This design was run with a modified .lib file in place of the original IHP SG13G2 PDK's. Gate delays, capacitances and power were changed (see the excerpt below), so these are not the results of the original IHP SG13G2. The PDK's .lef, .gds and wire RC files are unchanged.

--- config.mk ---
export PLATFORM = ihp-sg13g2
export DESIGN_NAME = request_queue
export DESIGN_NICKNAME = d
export VERILOG_FILES = /design/src/rtl/request_queue.sv
export SDC_FILE = /design/constraint.sdc
export NUM_CORES = 1
export LEC_CHECK = 0
export ABC_AREA = 1
export BUFFER_PORTS_ARGS = -buffer_cell sg13g2_buf_2
export CAP_MARGIN = 15
export CORE_MARGIN = 18
export CORE_UTILIZATION = 48
export DETAILED_ROUTE_END_ITERATION = 6
export LIB_FILES = /design/modified/sg13g2_stdcell_typ_1p20V_25C.lib
export PLACE_DENSITY_LB_ADDON = 0.3
export SLEW_MARGIN = 20
export SYNTH_ARGS = -nofsm -noshare
export SYNTH_HDL_FRONTEND = slang
export SYNTH_SLANG_ARGS = --single-unit
--- constraint.sdc ---
create_clock -name i_clk -period 1.4 [get_ports i_clk]
set_input_delay 0.07 -clock i_clk [delete_from_list [all_inputs] [get_ports i_clk]]
set_output_delay 0.07 -clock i_clk [all_outputs]
set_load 0.03 [all_outputs]
--- src/rtl/request_queue.sv ---
// Push-button front end for the LED walker: synchronises and debounces the button, counts
// presses into a saturating queue and hands them to the walker one request at a time.
module request_queue #(
    parameter int unsigned DEBOUNCE_CYCLES = 120_000,
    parameter int unsigned PW              = 4
) (
    input  logic          i_clk,
    input  logic          i_reset_n,
    input  logic          i_btn,
    input  logic          i_busy,
    input  logic          i_clr_ovf,
    output logic          o_request,
    output logic [PW-1:0] o_pending,
    output logic          o_overflow
);

    localparam int unsigned DbCycles = (DEBOUNCE_CYCLES < 1) ? 1 : DEBOUNCE_CYCLES;
    localparam int unsigned CntW     = (DbCycles > 1) ? $clog2(DbCycles) : 1;
    localparam logic [CntW-1:0] CntLast = CntW'(DbCycles - 1);
    localparam logic [PW-1:0]   PendMax = {PW{1'b1}};

    typedef enum logic [1:0] {
        StIdle,
        StReq,
        StWaitDone
    } state_e;

    logic            btn_meta_q, btn_sync_q;
    logic            db_level_q, db_level_d;
    logic [CntW-1:0] db_cnt_q, db_cnt_d;
    logic            press;
    logic            accept;
    logic [PW-1:0]   pend_q, pend_d;
    logic            ovf_q, ovf_d;
    logic            ovf_set;
    state_e          state_q, state_d;
    logic            request_q, request_d;

    always_ff @(posedge i_clk) begin
        if (!i_reset_n) begin
            btn_meta_q <= 1'b0;
            btn_sync_q <= 1'b0;
        end else begin
            btn_meta_q <= i_btn;
            btn_sync_q <= btn_meta_q;
        end
    end

    // Count consecutive cycles the synced level disagrees; adopt it after DbCycles of them.
    always_comb begin
        db_level_d = db_level_q;
        db_cnt_d   = '0;
        press      = 1'b0;
        if (btn_sync_q != db_level_q) begin
            if (db_cnt_q == CntLast) begin
                db_level_d = btn_sync_q;
                press      = btn_sync_q;
            end else begin
                db_cnt_d = db_cnt_q + 1'b1;
            end
        end
    end

    always_ff @(posedge i_clk) begin
        if (!i_reset_n) begin
            db_level_q <= 1'b0;
            db_cnt_q   <= '0;
        end else begin
            db_level_q <= db_level_d;
            db_cnt_q   <= db_cnt_d;
        end
    end

    assign accept = (state_q == StReq) && i_busy;

    // A press and an accept in the same cycle cancel, so saturation cannot flag overflow then.
    always_comb begin
        pend_d  = pend_q;
        ovf_set = 1'b0;
        case ({press, accept})
            2'b10: begin
                if (pend_q == PendMax) begin
                    ovf_set = 1'b1;
                end else begin
                    pend_d = pend_q + 1'b1;
                end
            end
            2'b01: begin
                if (pend_q != '0) begin
                    pend_d = pend_q - 1'b1;
                end
            end
            default: ;
        endcase
        if (ovf_set) begin
            ovf_d = 1'b1;
        end else if (i_clr_ovf) begin
            ovf_d = 1'b0;
        end else begin
            ovf_d = ovf_q;
        end
    end

    always_ff @(posedge i_clk) begin
        if (!i_reset_n) begin
            pend_q <= '0;
            ovf_q  <= 1'b0;
        end else begin
            pend_q <= pend_d;
            ovf_q  <= ovf_d;
        end
    end

    always_ff @(posedge i_clk) begin
        if (!i_reset_n) begin
            state_q   <= StIdle;
            request_q <= 1'b0;
        end else begin
            state_q   <= state_d;
            request_q <= request_d;
        end
    end

    always_comb begin
        state_d = state_q;
        case (state_q)
            StIdle: begin
                if ((pend_q != '0) && !i_busy) begin
                    state_d = StReq;
                end
            end
            StReq: begin
                if (i_busy) begin
                    state_d = StWaitDone;
                end
            end
            StWaitDone: begin
                if (!i_busy) begin
                    state_d = StIdle;
                end
            end
            default: state_d = StIdle;
        endcase
    end

    // Registered alongside the state so o_request is high exactly while in StReq.
    always_comb begin
        request_d = (state_d == StReq);
    end

    assign o_request  = request_q;
    assign o_pending  = pend_q;
    assign o_overflow = ovf_q;

endmodule

--- ihp-sg13g2_excerpts/config.mk ---
# Excerpt of ihp-sg13g2/config.mk
# A value set with ?= is a default, which the design's own settings replace.
export DONT_USE_CELLS += \
sg13g2_lgcp_1 \
sg13g2_sighold \
sg13g2_slgcp_1 \
sg13g2_dfrbp_2
export CORE_MARGIN ?= 17.5
export PLACE_DENSITY ?= 0.65
export MIN_ROUTING_LAYER    ?= Metal2
export MAX_ROUTING_LAYER    ?= Metal5
--- ihp-sg13g2_excerpts/tech.lef ---
# Excerpt of ihp-sg13g2/lef/sg13g2_tech.lef
LAYER Metal1
  TYPE ROUTING ;
  DIRECTION HORIZONTAL ;
  PITCH 0.42 ;
  WIDTH 0.16 ;
END Metal1
LAYER Metal2
  TYPE ROUTING ;
  DIRECTION VERTICAL ;
  PITCH 0.48 ;
  WIDTH 0.20 ;
END Metal2
LAYER Metal3
  TYPE ROUTING ;
  DIRECTION HORIZONTAL ;
  PITCH 0.42 ;
  WIDTH 0.20 ;
END Metal3
LAYER Metal4
  TYPE ROUTING ;
  DIRECTION VERTICAL ;
  PITCH 0.48 ;
  WIDTH 0.20 ;
END Metal4
LAYER Metal5
  TYPE ROUTING ;
  DIRECTION HORIZONTAL ;
  PITCH 0.42 ;
  WIDTH 0.20 ;
END Metal5
# Excerpt of ihp-sg13g2/lef/sg13g2_stdcell.lef
SITE CoreSite
  CLASS CORE ;
  SIZE 0.48 BY 3.78 ;
END CoreSite
--- ihp-sg13g2_excerpts/setRC.tcl ---
# Excerpt of ihp-sg13g2/setRC.tcl
# Resistance in kohm and capacitance in pF, per um of wire. Final timing uses extracted values instead.
set_layer_rc -layer Metal2 -resistance 2.53519E-03 -capacitance 1.69121E-04
set_layer_rc -layer Metal3 -resistance 1.54329E-03 -capacitance 1.82832E-04
set_layer_rc -layer Metal4 -resistance 6.31424E-04 -capacitance 1.66454E-04
set_layer_rc -layer Metal5 -resistance 6.84051E-04 -capacitance 8.57431E-05
set_wire_rc -signal -resistance 2.07259E-03 -capacitance 1.73072E-04
set_wire_rc -clock -resistance 2.48603E-03 -capacitance 1.44812E-04
--- ihp-sg13g2_excerpts/modified/cells.lib ---
/* modified .lib: these are not the original PDK's values */
/* Excerpt of the modified library that the flow read. Cells: for some kinds of gate, the type with
   the most instances after synthesis of run 1. Some cells of the worst setup path after synthesis
   of run 1 are included. Some of that path's arcs have their delay table, with only the index
   points near the path's slews and loads. The other tables are samples, cut to their first index
   points. Other cells, attributes and tables are omitted. */
/* /design/modified/sg13g2_stdcell_typ_1p20V_25C.lib (modified) */
library (sg13g2_stdcell_typ_1p20V_25C) {
  delay_model : table_lookup;
  capacitive_load_unit (1,pf);
  leakage_power_unit : "1pW";
  time_unit : "1ns";
  voltage_unit : "1V";
  nom_voltage : 1.2;
  power_lut_template (POWER_7x7ds1) {
    variable_1 : input_transition_time;
    variable_2 : total_output_net_capacitance;
  }
  lu_table_template (TIMING_DELAY_7x7ds1) {
    variable_1 : input_net_transition;
    variable_2 : total_output_net_capacitance;
  }
  power_lut_template (passive_POWER_7x1ds1) {
    variable_1 : input_transition_time;
  }
  cell (sg13g2_buf_1) {
    area : 7.2576;
    cell_leakage_power : 237.182;
    pin (X) {
      direction : "output";
      function : "A";
      max_capacitance : 0.3;
      timing () {
        related_pin : "A";
        timing_sense : positive_unate;
        timing_type : combinational;
        cell_rise (TIMING_DELAY_7x7ds1) {
          index_1 ("0.0186, 0.0966, 0.174");
          index_2 ("0.001, 0.0234, 0.039");
          values ( \
            "0.0487069, 0.113009, 0.155713", \
            "0.0813148, 0.146243, 0.189017", \
            "0.101712, 0.167363, 0.210056" \
          );
        }
      }
    }
    pin (A) {
      direction : "input";
      capacitance : 0.00237656;
    }
  }
  cell (sg13g2_dfrbpq_1) {
    area : 48.9888;
    cell_leakage_power : 724.933;
    pin (Q) {
      direction : "output";
      function : "IQ";
      max_capacitance : 0.3;
      timing () {
        related_pin : "CLK";
        timing_sense : non_unate;
        timing_type : rising_edge;
        cell_rise (TIMING_DELAY_7x7ds1) {
          index_1 ("0.0186, 0.0966, 0.174");
          index_2 ("0.001, 0.0234");
          values ( \
            "0.140681, 0.1994", \
            "0.174495, 0.233732", \
            "0.197597, 0.256725" \
          );
        }
      }
    }
    pin (CLK) {
      direction : "input";
      capacitance : 0.00229883;
      internal_power () {
        rise_power (passive_POWER_7x1ds1) {
          index_1 ("0.0186, 0.0966, 0.174");
          values ( \
            "0.0102735, 0.00991427, 0.00993882" \
          );
        }
      }
    }
    pin (D) {
      direction : "input";
      capacitance : 0.00117828;
    }
    pin (RESET_B) {
      direction : "input";
      capacitance : 0.00422193;
    }
    ff (IQ,IQN) {
      clear : "RESET_B'";
      clocked_on : "CLK";
      next_state : "D";
    }
  }
  cell (sg13g2_inv_1) {
    area : 5.4432;
    cell_leakage_power : 78.754;
    pin (Y) {
      direction : "output";
      function : "!(A)";
      max_capacitance : 0.3;
      timing () {
        related_pin : "A";
        timing_sense : negative_unate;
        timing_type : combinational;
        cell_rise (TIMING_DELAY_7x7ds1) {
          index_1 ("0.0186, 0.0966");
          index_2 ("0.001, 0.0234");
          values ( \
            "0.0187139, 0.0772562", \
            "0.0362484, 0.115915" \
          );
        }
      }
      internal_power () {
        related_pin : "A";
        rise_power (POWER_7x7ds1) {
          index_1 ("0.0186, 0.0966, 0.174");
          index_2 ("0.001, 0.0234");
          values ( \
            "0.00191315, 0.00246019", \
            "0.00191258, 0.00215567", \
            "0.00214376, 0.00208549" \
          );
        }
      }
    }
    pin (A) {
      direction : "input";
      capacitance : 0.00263805;
    }
  }
  cell (sg13g2_inv_2) {
    area : 7.2576;
    pin (Y) {
      direction : "output";
      function : "!(A)";
      max_capacitance : 0.6;
      timing () {
        related_pin : "A";
        timing_sense : negative_unate;
        timing_type : combinational;
        cell_rise (TIMING_DELAY_7x7ds1) {
          index_1 ("0.0186, 0.0966, 0.174");
          index_2 ("0.001, 0.0468");
          values ( \
            "0.0162724, 0.0767149", \
            "0.0306338, 0.115312", \
            "0.0376071, 0.145696" \
          );
        }
      }
    }
    pin (A) {
      direction : "input";
      capacitance : 0.00522089;
    }
  }
  cell (sg13g2_nand2_1) {
    area : 7.2576;
    cell_leakage_power : 119.431;
    pin (Y) {
      direction : "output";
      function : "!(A*B)";
      max_capacitance : 0.3;
      timing () {
        related_pin : "A";
        timing_sense : negative_unate;
        timing_type : combinational;
        cell_rise (TIMING_DELAY_7x7ds1) {
          index_1 ("0.0186, 0.0966");
          index_2 ("0.001, 0.0234");
          values ( \
            "0.0199918, 0.0764371", \
            "0.0384609, 0.113971" \
          );
        }
      }
      internal_power () {
        related_pin : "B";
        rise_power (POWER_7x7ds1) {
          index_1 ("0.0186, 0.0966, 0.174");
          index_2 ("0.001, 0.0234");
          values ( \
            "0.00153452, 0.00165058", \
            "0.00141451, 0.0015435", \
            "0.00150603, 0.00149498" \
          );
        }
      }
    }
    pin (A) {
      direction : "input";
      capacitance : 0.00291479;
    }
    pin (B) {
      direction : "input";
      capacitance : 0.0030079;
    }
  }
  cell (sg13g2_nand2_2) {
    area : 10.8864;
    pin (Y) {
      direction : "output";
      function : "!(A*B)";
      max_capacitance : 0.6;
      timing () {
        related_pin : "B";
        timing_sense : negative_unate;
        timing_type : combinational;
        cell_fall (TIMING_DELAY_7x7ds1) {
          index_1 ("0.0186, 0.0966");
          index_2 ("0.001, 0.0468, 0.078");
          values ( \
            "0.029515, 0.117203, 0.175716", \
            "0.0504728, 0.149735, 0.208878" \
          );
        }
      }
    }
    pin (A) {
      direction : "input";
      capacitance : 0.00564754;
    }
    pin (B) {
      direction : "input";
      capacitance : 0.00577026;
    }
  }
  cell (sg13g2_nand3_1) {
    area : 9.072;
    pin (Y) {
      direction : "output";
      function : "!(A*B*C)";
      max_capacitance : 0.3;
      timing () {
        related_pin : "A";
        timing_sense : negative_unate;
        timing_type : combinational;
        cell_fall (TIMING_DELAY_7x7ds1) {
          index_1 ("0.0186, 0.0966, 0.174");
          index_2 ("0.001, 0.0234");
          values ( \
            "0.038658, 0.158614", \
            "0.0610901, 0.191031", \
            "0.0753572, 0.22205" \
          );
        }
      }
    }
    pin (A) {
      direction : "input";
      capacitance : 0.00290857;
    }
    pin (B) {
      direction : "input";
      capacitance : 0.00303958;
    }
    pin (C) {
      direction : "input";
      capacitance : 0.00300896;
    }
  }
  cell (sg13g2_nand4_1) {
    area : 10.8864;
    pin (Y) {
      direction : "output";
      function : "!(A*B*C*D)";
      max_capacitance : 0.3;
      timing () {
        related_pin : "A";
        timing_sense : negative_unate;
        timing_type : combinational;
        cell_fall (TIMING_DELAY_7x7ds1) {
          index_1 ("0.0186, 0.0966, 0.174");
          index_2 ("0.001, 0.0234, 0.039");
          values ( \
            "0.0502851, 0.207865, 0.315669", \
            "0.0732897, 0.237161, 0.345369", \
            "0.0894986, 0.266416, 0.375305" \
          );
        }
      }
    }
    pin (A) {
      direction : "input";
      capacitance : 0.00289974;
    }
    pin (B) {
      direction : "input";
      capacitance : 0.00304044;
    }
    pin (C) {
      direction : "input";
      capacitance : 0.00305936;
    }
    pin (D) {
      direction : "input";
      capacitance : 0.00302933;
    }
  }
  cell (sg13g2_nor2_1) {
    area : 7.2576;
    cell_leakage_power : 102.825;
    pin (Y) {
      direction : "output";
      function : "!(A+B)";
      max_capacitance : 0.3;
      timing () {
        related_pin : "A";
        timing_sense : negative_unate;
        timing_type : combinational;
        cell_rise (TIMING_DELAY_7x7ds1) {
          index_1 ("0.0186, 0.0966");
          index_2 ("0.001, 0.0234, 0.039");
          values ( \
            "0.0494985, 0.204042, 0.309981", \
            "0.0774205, 0.240767, 0.347063" \
          );
        }
      }
    }
    pin (A) {
      direction : "input";
      capacitance : 0.00389207;
    }
    pin (B) {
      direction : "input";
      capacitance : 0.0037364;
    }
  }
  cell (sg13g2_o21ai_1) {
    area : 9.072;
    cell_leakage_power : 192.493;
    pin (Y) {
      direction : "output";
      function : "!((A1+A2)*B1)";
      max_capacitance : 0.3;
      timing () {
        related_pin : "A1";
        timing_sense : negative_unate;
        timing_type : combinational;
        cell_rise (TIMING_DELAY_7x7ds1) {
          index_1 ("0.0186, 0.0966, 0.174");
          index_2 ("0.001, 0.0234");
          values ( \
            "0.0909044, 0.304133", \
            "0.129674, 0.348204", \
            "0.154882, 0.38592" \
          );
        }
      }
    }
    pin (A1) {
      direction : "input";
      capacitance : 0.00310183;
    }
    pin (A2) {
      direction : "input";
      capacitance : 0.00307335;
    }
    pin (B1) {
      direction : "input";
      capacitance : 0.00295286;
    }
  }
  cell (sg13g2_tiehi) {
    area : 7.2576;
    cell_leakage_power : 72.5826;
    pin (L_HI) {
      direction : "output";
      function : "1";
    }
  }
  cell (sg13g2_xor2_1) {
    area : 14.5152;
    cell_leakage_power : 334.519;
    pin (X) {
      direction : "output";
      function : "(A^B)";
      max_capacitance : 0.3;
      timing () {
        related_pin : "A";
        timing_sense : non_unate;
        timing_type : combinational;
        cell_rise (TIMING_DELAY_7x7ds1) {
          index_1 ("0.0186, 0.0966, 0.174");
          index_2 ("0.001, 0.0234, 0.039");
          values ( \
            "0.0816294, 0.265027, 0.390636", \
            "0.121402, 0.311036, 0.437054", \
            "0.145741, 0.349766, 0.476838" \
          );
        }
      }
    }
    pin (A) {
      direction : "input";
      capacitance : 0.00540055;
    }
    pin (B) {
      direction : "input";
      capacitance : 0.00482747;
    }
  }
}
Results with the modified .lib:
; Yosys cells after proc, flatten, opt, wreduce, memory -nomap -nowiden
; Index checks and enable logic that the tools add are counted.
[totals]
reg_bits = 28
inputBits = 5
output_inout_bits = 6
elab_cells = 46
[classes]
n_addsub = 3
n_eq_ne = 10
n_mux = 13
n_bitwise = 2
reduce_logical = 10
[op_table]
columns = operator, count
row1 = $add A17 B1 Y17 const B, 1
row2 = $eq A17 B17 Y1 const B, 1
row3 = $mux W4, 2
row4 = $pmux W4 S2, 1
row5 = $eq A2 B1 Y1 const B, 3
row6 = $mux W1, 6
row7 = $mux W2, 3
row8 = $pmux W2 S3, 1
row9 = $add A4 B1 Y4 const B, 1
row10 = $eq A2 B2 Y1 const B, 2
row11 = $eq A4 B4 Y1 const B, 1
row12 = $ne A2 B2 Y1 const B, 2
row13 = $reduce_bool A2 Y1, 2
row14 = $reduce_bool A4 Y1, 1
row15 = $sub A4 B1 Y4 const B, 1
row16 = $reduce_and A3 Y1, 1
row17 = $reduce_or A3 Y1, 1
row18 = $logic_and A1 B1 Y1, 2
row19 = $logic_not A2 Y1, 1
row20 = $not A1 Y1, 2
row21 = $reduce_and A2 Y1, 1
row22 = $logic_not A1 Y1, 1
row23 = $ne A1 B1 Y1, 1

; Longest topological paths before layout
; Gate-level depths: netlist of run 1.
[depth]
ltp_word = 6
mapped_depth = 19
mapped_depth_nobuf = 19

; Worst setup path before layout of run 1
; OpenSTA, ideal clock, no wires.
[synth_path]
path_type = register to register
from = register db_cnt_q[0]
to = register db_cnt_q[16]
setup_ns = 0.103
t_arrival_ns = 1.119
required_ns = 1.297
slack_ns = 0.178
path_stages_with_launch = 15
path_buffers = 0
period_less_slack_ns = 1.222
cell_sequence = dfrbpq_1 nand2_2 inv_2 nand4_1 inv_2 nand4_1 inv_2 nand4_1 inv_2 nand4_1 inv_2 nand3_1 nand2_1 nand3_1 inv_1
[synth_via]
elab_chain_cells = 2
word_cells_on_any_way = 3
cone_classes = add/sub: 1 / eq/ne: 1 / reduce/logical: 1
[synth_lines]
columns = item, line_no
row1 = "start, declared", 30  ; logic [CntW-1:0] db_cnt_q, db_cnt_d;
row2 = "start signal, assigned", 70  ; db_cnt_q <= db_cnt_d;
row3 = "parallel branches: the longest is 2 deep, another holds $add A17 B1 Y17", n/a
; Parallel ways; which one is timed is not known.
; A chain may end at the register's enable or synchronous reset.

; Worst setup path after layout of run 1
[layout_path]
from = register db_cnt_q[1]
to = register pend_q[2], in the netlist o_pending[2]
[layout_via]
elab_chain_cells = 6
word_cells_on_any_way = 10
cone_classes = eq/ne: 5 / mux: 3 / reduce/logical: 2
[layout_lines]
columns = item, line_no
row1 = $eq A17 B17 Y1 (*), 55  ; if (db_cnt_q == CntLast) begin
row2 = $mux W1 (*), 55
row3 = $mux W1 (*), 54  ; if (btn_sync_q != db_level_q) begin
row4 = $eq A2 B1 Y1 or $eq A2 B2 Y1 (tied branches), 80  ; case ({press, accept})
row5 = $ne A2 B2 Y1 (no line) or $reduce_bool A2 Y1 (tied branches), n/a
row6 = $reduce_and A3 Y1 (no line), n/a
row7 = "end signal, assigned", 109  ; pend_q <= pend_d;
row8 = "end, declared", 33  ; logic [PW-1:0] pend_q, pend_d;
; Mark *: on every way between the ends. The rest lies on a longest branch, timed or not.

; Cells and area after synthesis of run 1, for the excerpt's cell types
[synth_cells_by_type]
columns = cell, count, total_area_um2
row1 = inv_1, 56, 304.8
row2 = nand2_1, 45, 326.6
row3 = nand3_1, 31, 281.2
row4 = dfrbpq_1, 27, 1322.7
row5 = nand4_1, 10, 108.9
row6 = nor2_1, 6, 43.5
row7 = o21ai_1, 5, 45.4
row8 = inv_2, 5, 36.3
row9 = nand2_2, 4, 43.5
row10 = buf_1, 2, 14.5
row11 = xor2_1, 1, 14.5
row12 = tiehi, 1, 7.3
row13 = other types (4), 16, 150.6
row14 = all cells, 209, 2699.8

; Cell delays on the worst setup path before layout of run 1
; OpenSTA, ideal clock, no wires.
[synth_path_start]
path_type = register to register
launch_clock_arrival_ns = 0.0000
[synth_arcs]
columns = cell, arc, edge_in_out, input_transition_ns, fanout, load_cap_pF, cell_delay_ns
row1 = dfrbpq_1, CLK -> Q, rise -> rise, 0.0000, 2, 0.0087, 0.1528
row2 = nand2_2, B -> Y, rise -> fall, 0.0420, 3, 0.0110, 0.0557
row3 = inv_2, A -> Y, fall -> rise, 0.0424, 3, 0.0088, 0.0322
row4 = nand4_1, A -> Y, rise -> fall, 0.0270, 3, 0.0110, 0.1231
row5 = inv_2, A -> Y, fall -> rise, 0.1377, 2, 0.0087, 0.0506
row6 = nand4_1, A -> Y, rise -> fall, 0.0413, 2, 0.0081, 0.1072
row7 = inv_2, A -> Y, fall -> rise, 0.1116, 4, 0.0127, 0.0548
row8 = nand4_1, A -> Y, rise -> fall, 0.0446, 3, 0.0109, 0.1284
row9 = inv_2, A -> Y, fall -> rise, 0.1386, 3, 0.0088, 0.0511
row10 = nand4_1, A -> Y, rise -> fall, 0.0417, 3, 0.0109, 0.1278
row11 = inv_2, A -> Y, fall -> rise, 0.1383, 3, 0.0088, 0.0510
row12 = nand3_1, A -> Y, rise -> fall, 0.0416, 2, 0.0058, 0.0716
row13 = nand2_1, A -> Y, fall -> rise, 0.0672, 1, 0.0029, 0.0374
row14 = nand3_1, A -> Y, rise -> fall, 0.0285, 1, 0.0026, 0.0501
row15 = inv_1, A -> Y, fall -> rise, 0.0431, 1, 0.0012, 0.0247
[synth_path_end]
t_arrival_ns = 1.1186
required_ns = 1.2968
slack_ns = 0.1782

Results with the modified .lib:
==> impl_metrics.xml, run 1 <==
<?xml version="1.0" encoding="UTF-8"?>
<metrics>
  <group name="clock_network">
    <metric name="cts.path.max_buffers" unit="">2</metric>
    <metric name="clockRootBuffer" unit="">buf_4</metric>
    <metric name="clock_buffers_created_by_tritoncts" unit="">5</metric>
    <metric name="path_clk_slew" unit="ns">0.05</metric>
    <metric name="tritoncts" unit="">done</metric>
    <metric name="htree_num_levels" unit="">2</metric>
    <metric name="worst_skew_pair.late_latency" unit="ns">0.19</metric>
    <metric name="tritoncts_num_sinks" unit="">27</metric>
  </group>
  <group name="worst_setup_path">
    <metric name="critPathCaptureType" unit="">register</metric>
    <metric name="worstReg2RegEnd" unit="">o_pending[2]$_SDFFE_PN0P_</metric>
    <metric name="endpoint" unit="">o_pending[2]$_SDFFE_PN0P_</metric>
    <metric name="rrSetupSlack" unit="ns">0.17</metric>
    <metric name="path_max_fanout" unit="">4</metric>
    <metric name="cp-startpoint" unit="">db_cnt_q[1]$_SDFF_PP0_</metric>
    <metric name="crit_arrival" unit="ns">1.32</metric>
    <metric name="reg2reg_depth" unit="">18</metric>
    <metric name="critical_path_required" unit="ns">1.49</metric>
    <metric name="worstSetupStartpointType" unit="">register</metric>
    <metric name="timing_worst_setup_path_type" unit="">reg -&gt; reg</metric>
    <metric name="crit-reg2reg-launch" unit="">db_cnt_q[1]$_SDFF_PP0_</metric>
  </group>
  <group name="floorplan">
    <metric name="core-area" unit="um2">5340</metric>
    <metric name="starting_density" unit="">0.505</metric>
    <metric name="fp.dieArea" unit="um2">12300</metric>
    <metric name="num_io_pins" unit="">11</metric>
    <metric name="tapCellCount" unit="">0</metric>
    <metric name="chipWidth" unit="um">111</metric>
    <metric name="die_h" unit="um">111</metric>
    <metric name="num_rows" unit="">19</metric>
  </group>
  <group name="timing">
    <metric name="drv_fanout" unit="">0</metric>
    <metric name="finalHoldViolCount" unit="">0</metric>
    <metric name="max_slew.worst_pin.slew" unit="ns">0.183</metric>
    <metric name="layout_worst_path_cycle_share" unit="">0.879</metric>
    <metric name="holdWs" unit="ns">0.00717</metric>
    <metric name="finClkSkew" unit="ns">0.00479</metric>
    <metric name="slew_headroom" unit="">0.927</metric>
    <metric name="final.setup.worst_slack" unit="ns">0.169</metric>
    <metric name="final.min_clock_period" unit="ns">1.23</metric>
    <metric name="final-setup-viol-count" unit="">0</metric>
    <metric name="report.final.slew_viol_count" unit="">0</metric>
    <metric name="fmaxAchievable" unit="MHz">812</metric>
  </group>
  <group name="placed_design">
    <metric name="numPlacedInstances" unit="">249</metric>
    <metric name="place.port_buffers" unit="">10</metric>
    <metric name="hpwl_reported_at_the_end_of_detailed_placement" unit="um">2830</metric>
    <metric name="detailed_place.area" unit="um2">3010</metric>
    <metric name="dp_slack" unit="ns">0.117</metric>
    <metric name="gp_congestion" unit="">0.448</metric>
  </group>
  <group name="final_layout">
    <metric name="stdcell_count" unit="">266</metric>
    <metric name="drive_gt1_frac" unit="">0.109</metric>
    <metric name="final_cell_mix" unit="">55 x inv_1, 44 x nand2_1, 31 x nand3_1</metric>
    <metric name="layout.area.seq" unit="um2">1330</metric>
    <metric name="syn_to_final_growth" unit="%">17.9</metric>
    <metric name="stdcell_area" unit="um2">3180</metric>
    <metric name="n_antenna_cell" unit="">0</metric>
    <metric name="nNetsFinal" unit="">272</metric>
    <metric name="n_fill_cell" unit="">314</metric>
    <metric name="layout_commonest_cell" unit="">inv_1</metric>
    <metric name="footprint_of_the_multi_input_gates" unit="um2">1020</metric>
  </group>
  <group name="pwr">
    <metric name="p_total" unit="W">0.00130</metric>
    <metric name="max-vdd-ir-drop" unit="uV">4290</metric>
    <metric name="p_per_area" unit="nW/um2">407</metric>
    <metric name="total_leakage_power" unit="nW">187</metric>
  </group>
  <group name="min_path">
    <metric name="min-delay-path-class" unit="">in -&gt; reg</metric>
  </group>
  <group name="routing">
    <metric name="metal4RoutedLength" unit="um">47</metric>
    <metric name="wl_metal2" unit="um">2160</metric>
    <metric name="drt-initial-drc-count" unit="">98</metric>
    <metric name="post-route-drc-count" unit="">0</metric>
    <metric name="drt-vias-per-instance" unit="">4.85</metric>
    <metric name="antenna_violating_nets_post_route" unit="">0</metric>
    <metric name="routedWlPerCell" unit="um">14.3</metric>
    <metric name="route.top_layer_used" unit="">Metal4</metric>
    <metric name="routed-wl-metal3" unit="um">1590</metric>
    <metric name="routed-via-count" unit="">1291</metric>
    <metric name="routed_wl" unit="um">3790</metric>
    <metric name="drt_pre_antenna_iters" unit="">4</metric>
  </group>
  <group name="synthesis">
    <metric name="yosys_warnings" unit="">1</metric>
    <metric name="seq_area_frac_synth" unit="">0.490</metric>
    <metric name="ys_ff_latch" unit="">27</metric>
    <metric name="post_synth_num_cell_types" unit="">16</metric>
    <metric name="synthCells" unit="">209</metric>
    <metric name="syn_area" unit="um2">2700</metric>
    <metric name="synth.avg_cell_area" unit="um2">12.9</metric>
  </group>
  <group name="grt">
    <metric name="first_global_vias" unit="">1246</metric>
    <metric name="grt_overflow" unit="">0</metric>
    <metric name="antenna_found_initial" unit="">0</metric>
    <metric name="grtUsageTotal" unit="">0.0473</metric>
    <metric name="first_pass_grt_wire_length" unit="um">6670</metric>
    <metric name="largest_net_degree_at_the_start_of_global_routing" unit="">8</metric>
  </group>
  <group name="flow_run">
    <metric name="max_cap_violations" unit="">0</metric>
  </group>
  <group name="outcome">
    <metric name="run_status" unit="">complete, no violations</metric>
  </group>
</metrics>
## final cells by class
type	instances	area share
sequential	27	0.417
clock buffer	6	0.0251
tie	27	0.0615
multi-input combinational	118	0.321
timing repair buffer	27	0.0672
inverter	61	0.109
## logic make-up after synthesis
| family | share of synthesized area |
|---|---|
| buf+inv | 0.132 |
| other cells | 0.00269 |
| simple gates | 0.353 |
| xor+xnor | 0.00538 |
| compound gates | 0.0168 |
| flops | 0.490 |
## stage by stage
step	utilization	TNS, ns
final	0.596	0
after global routing	0.596	-0.0159
after detailed placement	0.563	0
after floorplan	-	0
after CTS	0.578	0
after global placement	0.563	0
## worst min-delay path by stage
stage               startpoint                     to  slack, ns  cells after the start
floorplan                i_btn  btn_meta_q$_SDFF_PN0_       0.14                      2
global placement         i_btn  btn_meta_q$_SDFF_PN0_       0.21                      3
detailed placement       i_btn  btn_meta_q$_SDFF_PN0_       0.21                      3
CTS                      i_btn  btn_meta_q$_SDFF_PN0_      0.003                      3
global route             i_btn  btn_meta_q$_SDFF_PN0_    -0.0003                      3
finish                   i_btn  btn_meta_q$_SDFF_PN0_      0.007                      3
## what timing repair did
item                                    in CTS  in global routing
resized for setup                            0                  6
hold buffers                                 0                  0
endpoints found under the setup margin       0                 16
setup buffers                                0                 11
## Yosys cell counts (all sizes together)
cell / instances / area, um2
buf: 2 / 14.5
inv: 61 / 341
nand3b: 1 / 12.7
o21ai: 5 / 45.4
nor2: 6 / 43.5
nand3: 31 / 281
nand2b: 12 / 109
nand2: 49 / 370
tiehi: 1 / 7.26
nand4: 10 / 109
dfrbpq: 27 / 1320
nor4: 1 / 10.9
xor2: 1 / 14.5
nor3: 2 / 18.1
## state kept, by name, summed over array words and instances, names as in the netlist
| name | flops |
|---|---|
| o_request | 1 |
| btn_sync_q | 1 |
| db_level_q | 1 |
| db_cnt_q | 17 |
| btn_meta_q | 1 |
| state_q | 1 |
| o_pending | 4 |
| o_overflow | 1 |
## layer usage
layer,up-vias,global-route usage
Metal4,0,0
Metal5,-,0
Metal3,14,0.0728
Metal1,741,-
Metal2,536,0.123
## worst max-delay path, stage by stage, from the launching register on
cell      delay (ns)
dfrbpq_2        0.17
nand2_2         0.06
inv_4           0.03
nand4_1         0.10
inv_2           0.05
nand2_2         0.05
nor2_2          0.08
nand2_1         0.06
inv_2           0.04
nand2_2         0.05
nand2_2         0.04
nand2_1         0.10
nand3_1         0.06
nand2_1         0.07
inv_1           0.04
nand2_1         0.04
nand3_1         0.03
nand2_1         0.04
inv_1           0.02
## report_power, final
group	internal (W)	switching (W)	total [W]
combinational	0.00000588	0.0000157	0.0000216
sequential	0.000971	0.00000106	0.000972
clock	0.000150	0.000152	0.000302
total	0.00113	0.000169	0.00130
(Power assumes the default switching activity.)
==> run 2: changes to the inputs <==
--- a/config.mk
+++ b/config.mk
@@ -11,3 +11,3 @@
 export CORE_MARGIN = 18
-export CORE_UTILIZATION = 48
+export CORE_UTILIZATION = 40
 export DETAILED_ROUTE_END_ITERATION = 6
==> constraint.sdc (replaced) <==
create_clock -name i_clk -period 1.4 [get_ports i_clk]
set_input_delay 0.28 -clock i_clk [delete_from_list [all_inputs] [get_ports i_clk]]
set_output_delay 0.28 -clock i_clk [all_outputs]
set_load 0.03 [all_outputs]
Results with the modified .lib:
==> run 2 against run 1 <==
  * Worst setup slack got worse by 0.057 ns
  * Global-route usage down 0.72 points
  * Highest routed layer is now Metal5
  * Non-clock buffer count unchanged
  * Utilization down 10 points
  * Via count decreased by 2.2%
  * Clock skew decreased by 0.00080 ns
  * First-iteration DRC count shrank 33%
  * Critical endpoint is now db_cnt_q[16]$_SDFF_PP0_
  * Power decreased by 0.11%
  * Largest power group unchanged
==> impl_metrics.xml, run 2 (synthesis results as in run 1) <==
<?xml version="1.0" encoding="UTF-8"?>
<metrics>
  <group name="timing">
    <metric name="max_slew.worst_pin.slew" unit="ns">0.198</metric>
    <metric name="holdWs" unit="ns">0.214</metric>
    <metric name="final.min_clock_period" unit="ns">1.29</metric>
    <metric name="finalHoldViolCount" unit="">0</metric>
    <metric name="finClkSkew" unit="ns">0.00399</metric>
    <metric name="fmaxAchievable" unit="MHz">776</metric>
    <metric name="slew_headroom" unit="">0.921</metric>
    <metric name="drv_fanout" unit="">0</metric>
    <metric name="rsz0062_at_grt" unit="">yes</metric>
    <metric name="report.final.slew_viol_count" unit="">0</metric>
    <metric name="layout_worst_path_cycle_share" unit="">0.920</metric>
    <metric name="final-setup-viol-count" unit="">0</metric>
  </group>
  <group name="clock_network">
    <metric name="cts.path.max_buffers" unit="">2</metric>
    <metric name="holdBufCountCts" unit="">0</metric>
    <metric name="tritoncts" unit="">done</metric>
    <metric name="path_clk_slew" unit="ns">0.04</metric>
    <metric name="tritoncts_num_sinks" unit="">27</metric>
    <metric name="clockRootBuffer" unit="">buf_4</metric>
    <metric name="clock_buffers_created_by_tritoncts" unit="">5</metric>
    <metric name="worst_skew_pair.late_latency" unit="ns">0.19</metric>
    <metric name="htree_num_levels" unit="">2</metric>
  </group>
  <group name="routing">
    <metric name="routed_wl" unit="um">3720</metric>
    <metric name="post-route-drc-count" unit="">0</metric>
    <metric name="routedWlPerCell" unit="um">14.0</metric>
    <metric name="routed-wl-metal3" unit="um">1600</metric>
    <metric name="drt_pre_antenna_iters" unit="">4</metric>
    <metric name="antenna_violating_nets_post_route" unit="">0</metric>
    <metric name="routed-via-count" unit="">1262</metric>
    <metric name="metal4RoutedLength" unit="um">51</metric>
    <metric name="drt-initial-drc-count" unit="">66</metric>
    <metric name="wl_metal2" unit="um">2060</metric>
    <metric name="drt-vias-per-instance" unit="">4.74</metric>
  </group>
  <group name="floorplan">
    <metric name="die_h" unit="um">118</metric>
    <metric name="num_io_pins" unit="">11</metric>
    <metric name="fp.dieArea" unit="um2">14000</metric>
    <metric name="tapCellCount" unit="">0</metric>
    <metric name="chipWidth" unit="um">118</metric>
    <metric name="starting_density" unit="">0.417</metric>
    <metric name="num_rows" unit="">21</metric>
    <metric name="core-area" unit="um2">6480</metric>
  </group>
  <group name="outcome">
    <metric name="run_status" unit="">complete, no violations</metric>
  </group>
  <group name="worst_setup_path">
    <metric name="crit_arrival" unit="ns">1.38</metric>
    <metric name="path_max_fanout" unit="">4</metric>
    <metric name="master_of_the_slowest_instance_on_the_critical_path" unit="">dfrbpq_2</metric>
    <metric name="timing_worst_setup_path_type" unit="">reg -&gt; reg</metric>
    <metric name="crit_chain" unit="">nand2_2 -&gt; inv_2 -&gt; nand4_1 -&gt; inv_2 -&gt; nand4_1 -&gt; inv_2 -&gt; nand4_1 -&gt; inv_2 -&gt; nand4_1 -&gt; inv_2 -&gt; nand3_1 -&gt; nand2_1 -&gt; nand3_1 -&gt; inv_1</metric>
    <metric name="worst_path_largest_cell_delay" unit="ns">0.17</metric>
    <metric name="critical_path_required" unit="ns">1.49</metric>
    <metric name="critPathCaptureType" unit="">register</metric>
    <metric name="worstSetupStartpointType" unit="">register</metric>
    <metric name="worst_path_most_repeated_cell" unit="">inv_2</metric>
  </group>
  <group name="final_layout">
    <metric name="nNetsFinal" unit="">272</metric>
    <metric name="registers.top_by_ff_count" unit="">db_cnt_q</metric>
    <metric name="final_cell_mix" unit="">55 x inv_1, 43 x nand2_1, 31 x nand3_1</metric>
    <metric name="drive_gt1_frac" unit="">0.117</metric>
    <metric name="largest_register_ff_count" unit="">17</metric>
    <metric name="layout_commonest_cell" unit="">inv_1</metric>
    <metric name="n_fill_cell" unit="">403</metric>
    <metric name="syn_to_final_growth" unit="%">18.2</metric>
    <metric name="n_antenna_cell" unit="">0</metric>
  </group>
  <group name="grt">
    <metric name="largest_net_degree_at_the_start_of_global_routing" unit="">9</metric>
    <metric name="grtUsageTotal" unit="">0.0401</metric>
    <metric name="first_global_vias" unit="">1238</metric>
    <metric name="antenna_found_initial" unit="">0</metric>
    <metric name="first_pass_grt_wire_length" unit="um">6260</metric>
    <metric name="grt_overflow" unit="">0</metric>
  </group>
  <group name="flow_run">
    <metric name="max_cap_violations" unit="">0</metric>
  </group>
  <group name="pwr">
    <metric name="max-vdd-ir-drop" unit="uV">2420</metric>
    <metric name="total_leakage_power" unit="nW">276</metric>
    <metric name="p_per_area" unit="nW/um2">405</metric>
    <metric name="p_total" unit="W">0.00129</metric>
  </group>
  <group name="min_path">
    <metric name="min-delay-path-class" unit="">in -&gt; reg</metric>
  </group>
  <group name="placed_design">
    <metric name="hpwl_reported_at_the_end_of_detailed_placement" unit="um">2800</metric>
    <metric name="place.port_buffers" unit="">10</metric>
    <metric name="gp_congestion" unit="">0.447</metric>
  </group>
</metrics>
## run 2: changes by cell type in the layout (fill, tap and decap cells not counted)
| cell | change |
|---|---|
| inv_2 | +1 |
| buf_1 | -1 |
| nand2_1 | -1 |
| buf_4 | +1 |
| nand2_2 | +1 |
| inv_4 | -1 |
## run 2: layout make-up
class	count	area, um2	share of cell area
multi-input cells	118	1030	0.321
flip-flops and latches	27	1330	0.416
clock buffers	6	79.8	0.0250
inverters	61	343	0.107
repair buffers	27	221	0.0694
tie cells	27	196	0.0614
## run 2: path summary, 6_finish.rpt
kind              slack [ns]                   start  depth (start not counted)                      end
setup reg to reg        0.11  db_cnt_q[1]$_SDFF_PP0_                         14  db_cnt_q[16]$_SDFF_PP0_
hold reg to reg         0.23   btn_meta_q$_SDFF_PN0_                          2    btn_sync_q$_SDFF_PN0_
hold / removal          0.21                   i_btn                          3    btn_meta_q$_SDFF_PN0_
setup / recovery        0.11  db_cnt_q[1]$_SDFF_PP0_                         14  db_cnt_q[16]$_SDFF_PP0_
## run 2: critical path, delay by kind of cell (launching register included)
kind	cells	cell delay, ns
flops	1	0.17
simple gates	8	0.73
buf+inv	6	0.28
## run 2: layer usage
layer / vias to the layer above / track usage / share of wire
Metal5: - / 0 / 0.00054
Metal4: 2 / 0 / 0.014
Metal3: 13 / 0.0615 / 0.43
Metal2: 505 / 0.104 / 0.55
Metal1: 742 / - / -
## run 2: where the power goes
group,internal (W),total (W),switching (W)
Combinational,0.00000614,0.0000217,0.0000155
Sequential,0.000971,0.000972,0.00000106
Clock,0.000150,0.000300,0.000150
Total,0.00113,0.00129,0.000167
## run 2: per-stage QoR
stage / setup TNS (ns) / util / cells / worst slack, ns / area (um2)
final: 0 / 0.493 / 266 / 0.112 / 3190
after global routing: -0.105 / 0.493 / 266 / -0.0474 / 3190
after CTS: 0 / 0.476 / 253 / 0.0372 / 3080
after detailed placement: 0 / 0.463 / 247 / 0.0440 / 3000
after global placement: 0 / 0.463 / 247 / 0.109 / 3000
after floorplan: 0 / - / 235 / 0.178 / 2890
## run 2: repair_timing
action / CTS / global route
setup buffers: 0 / 13
endpoints found under the setup margin: 0 / 13
gates resized for setup: 0 / 6
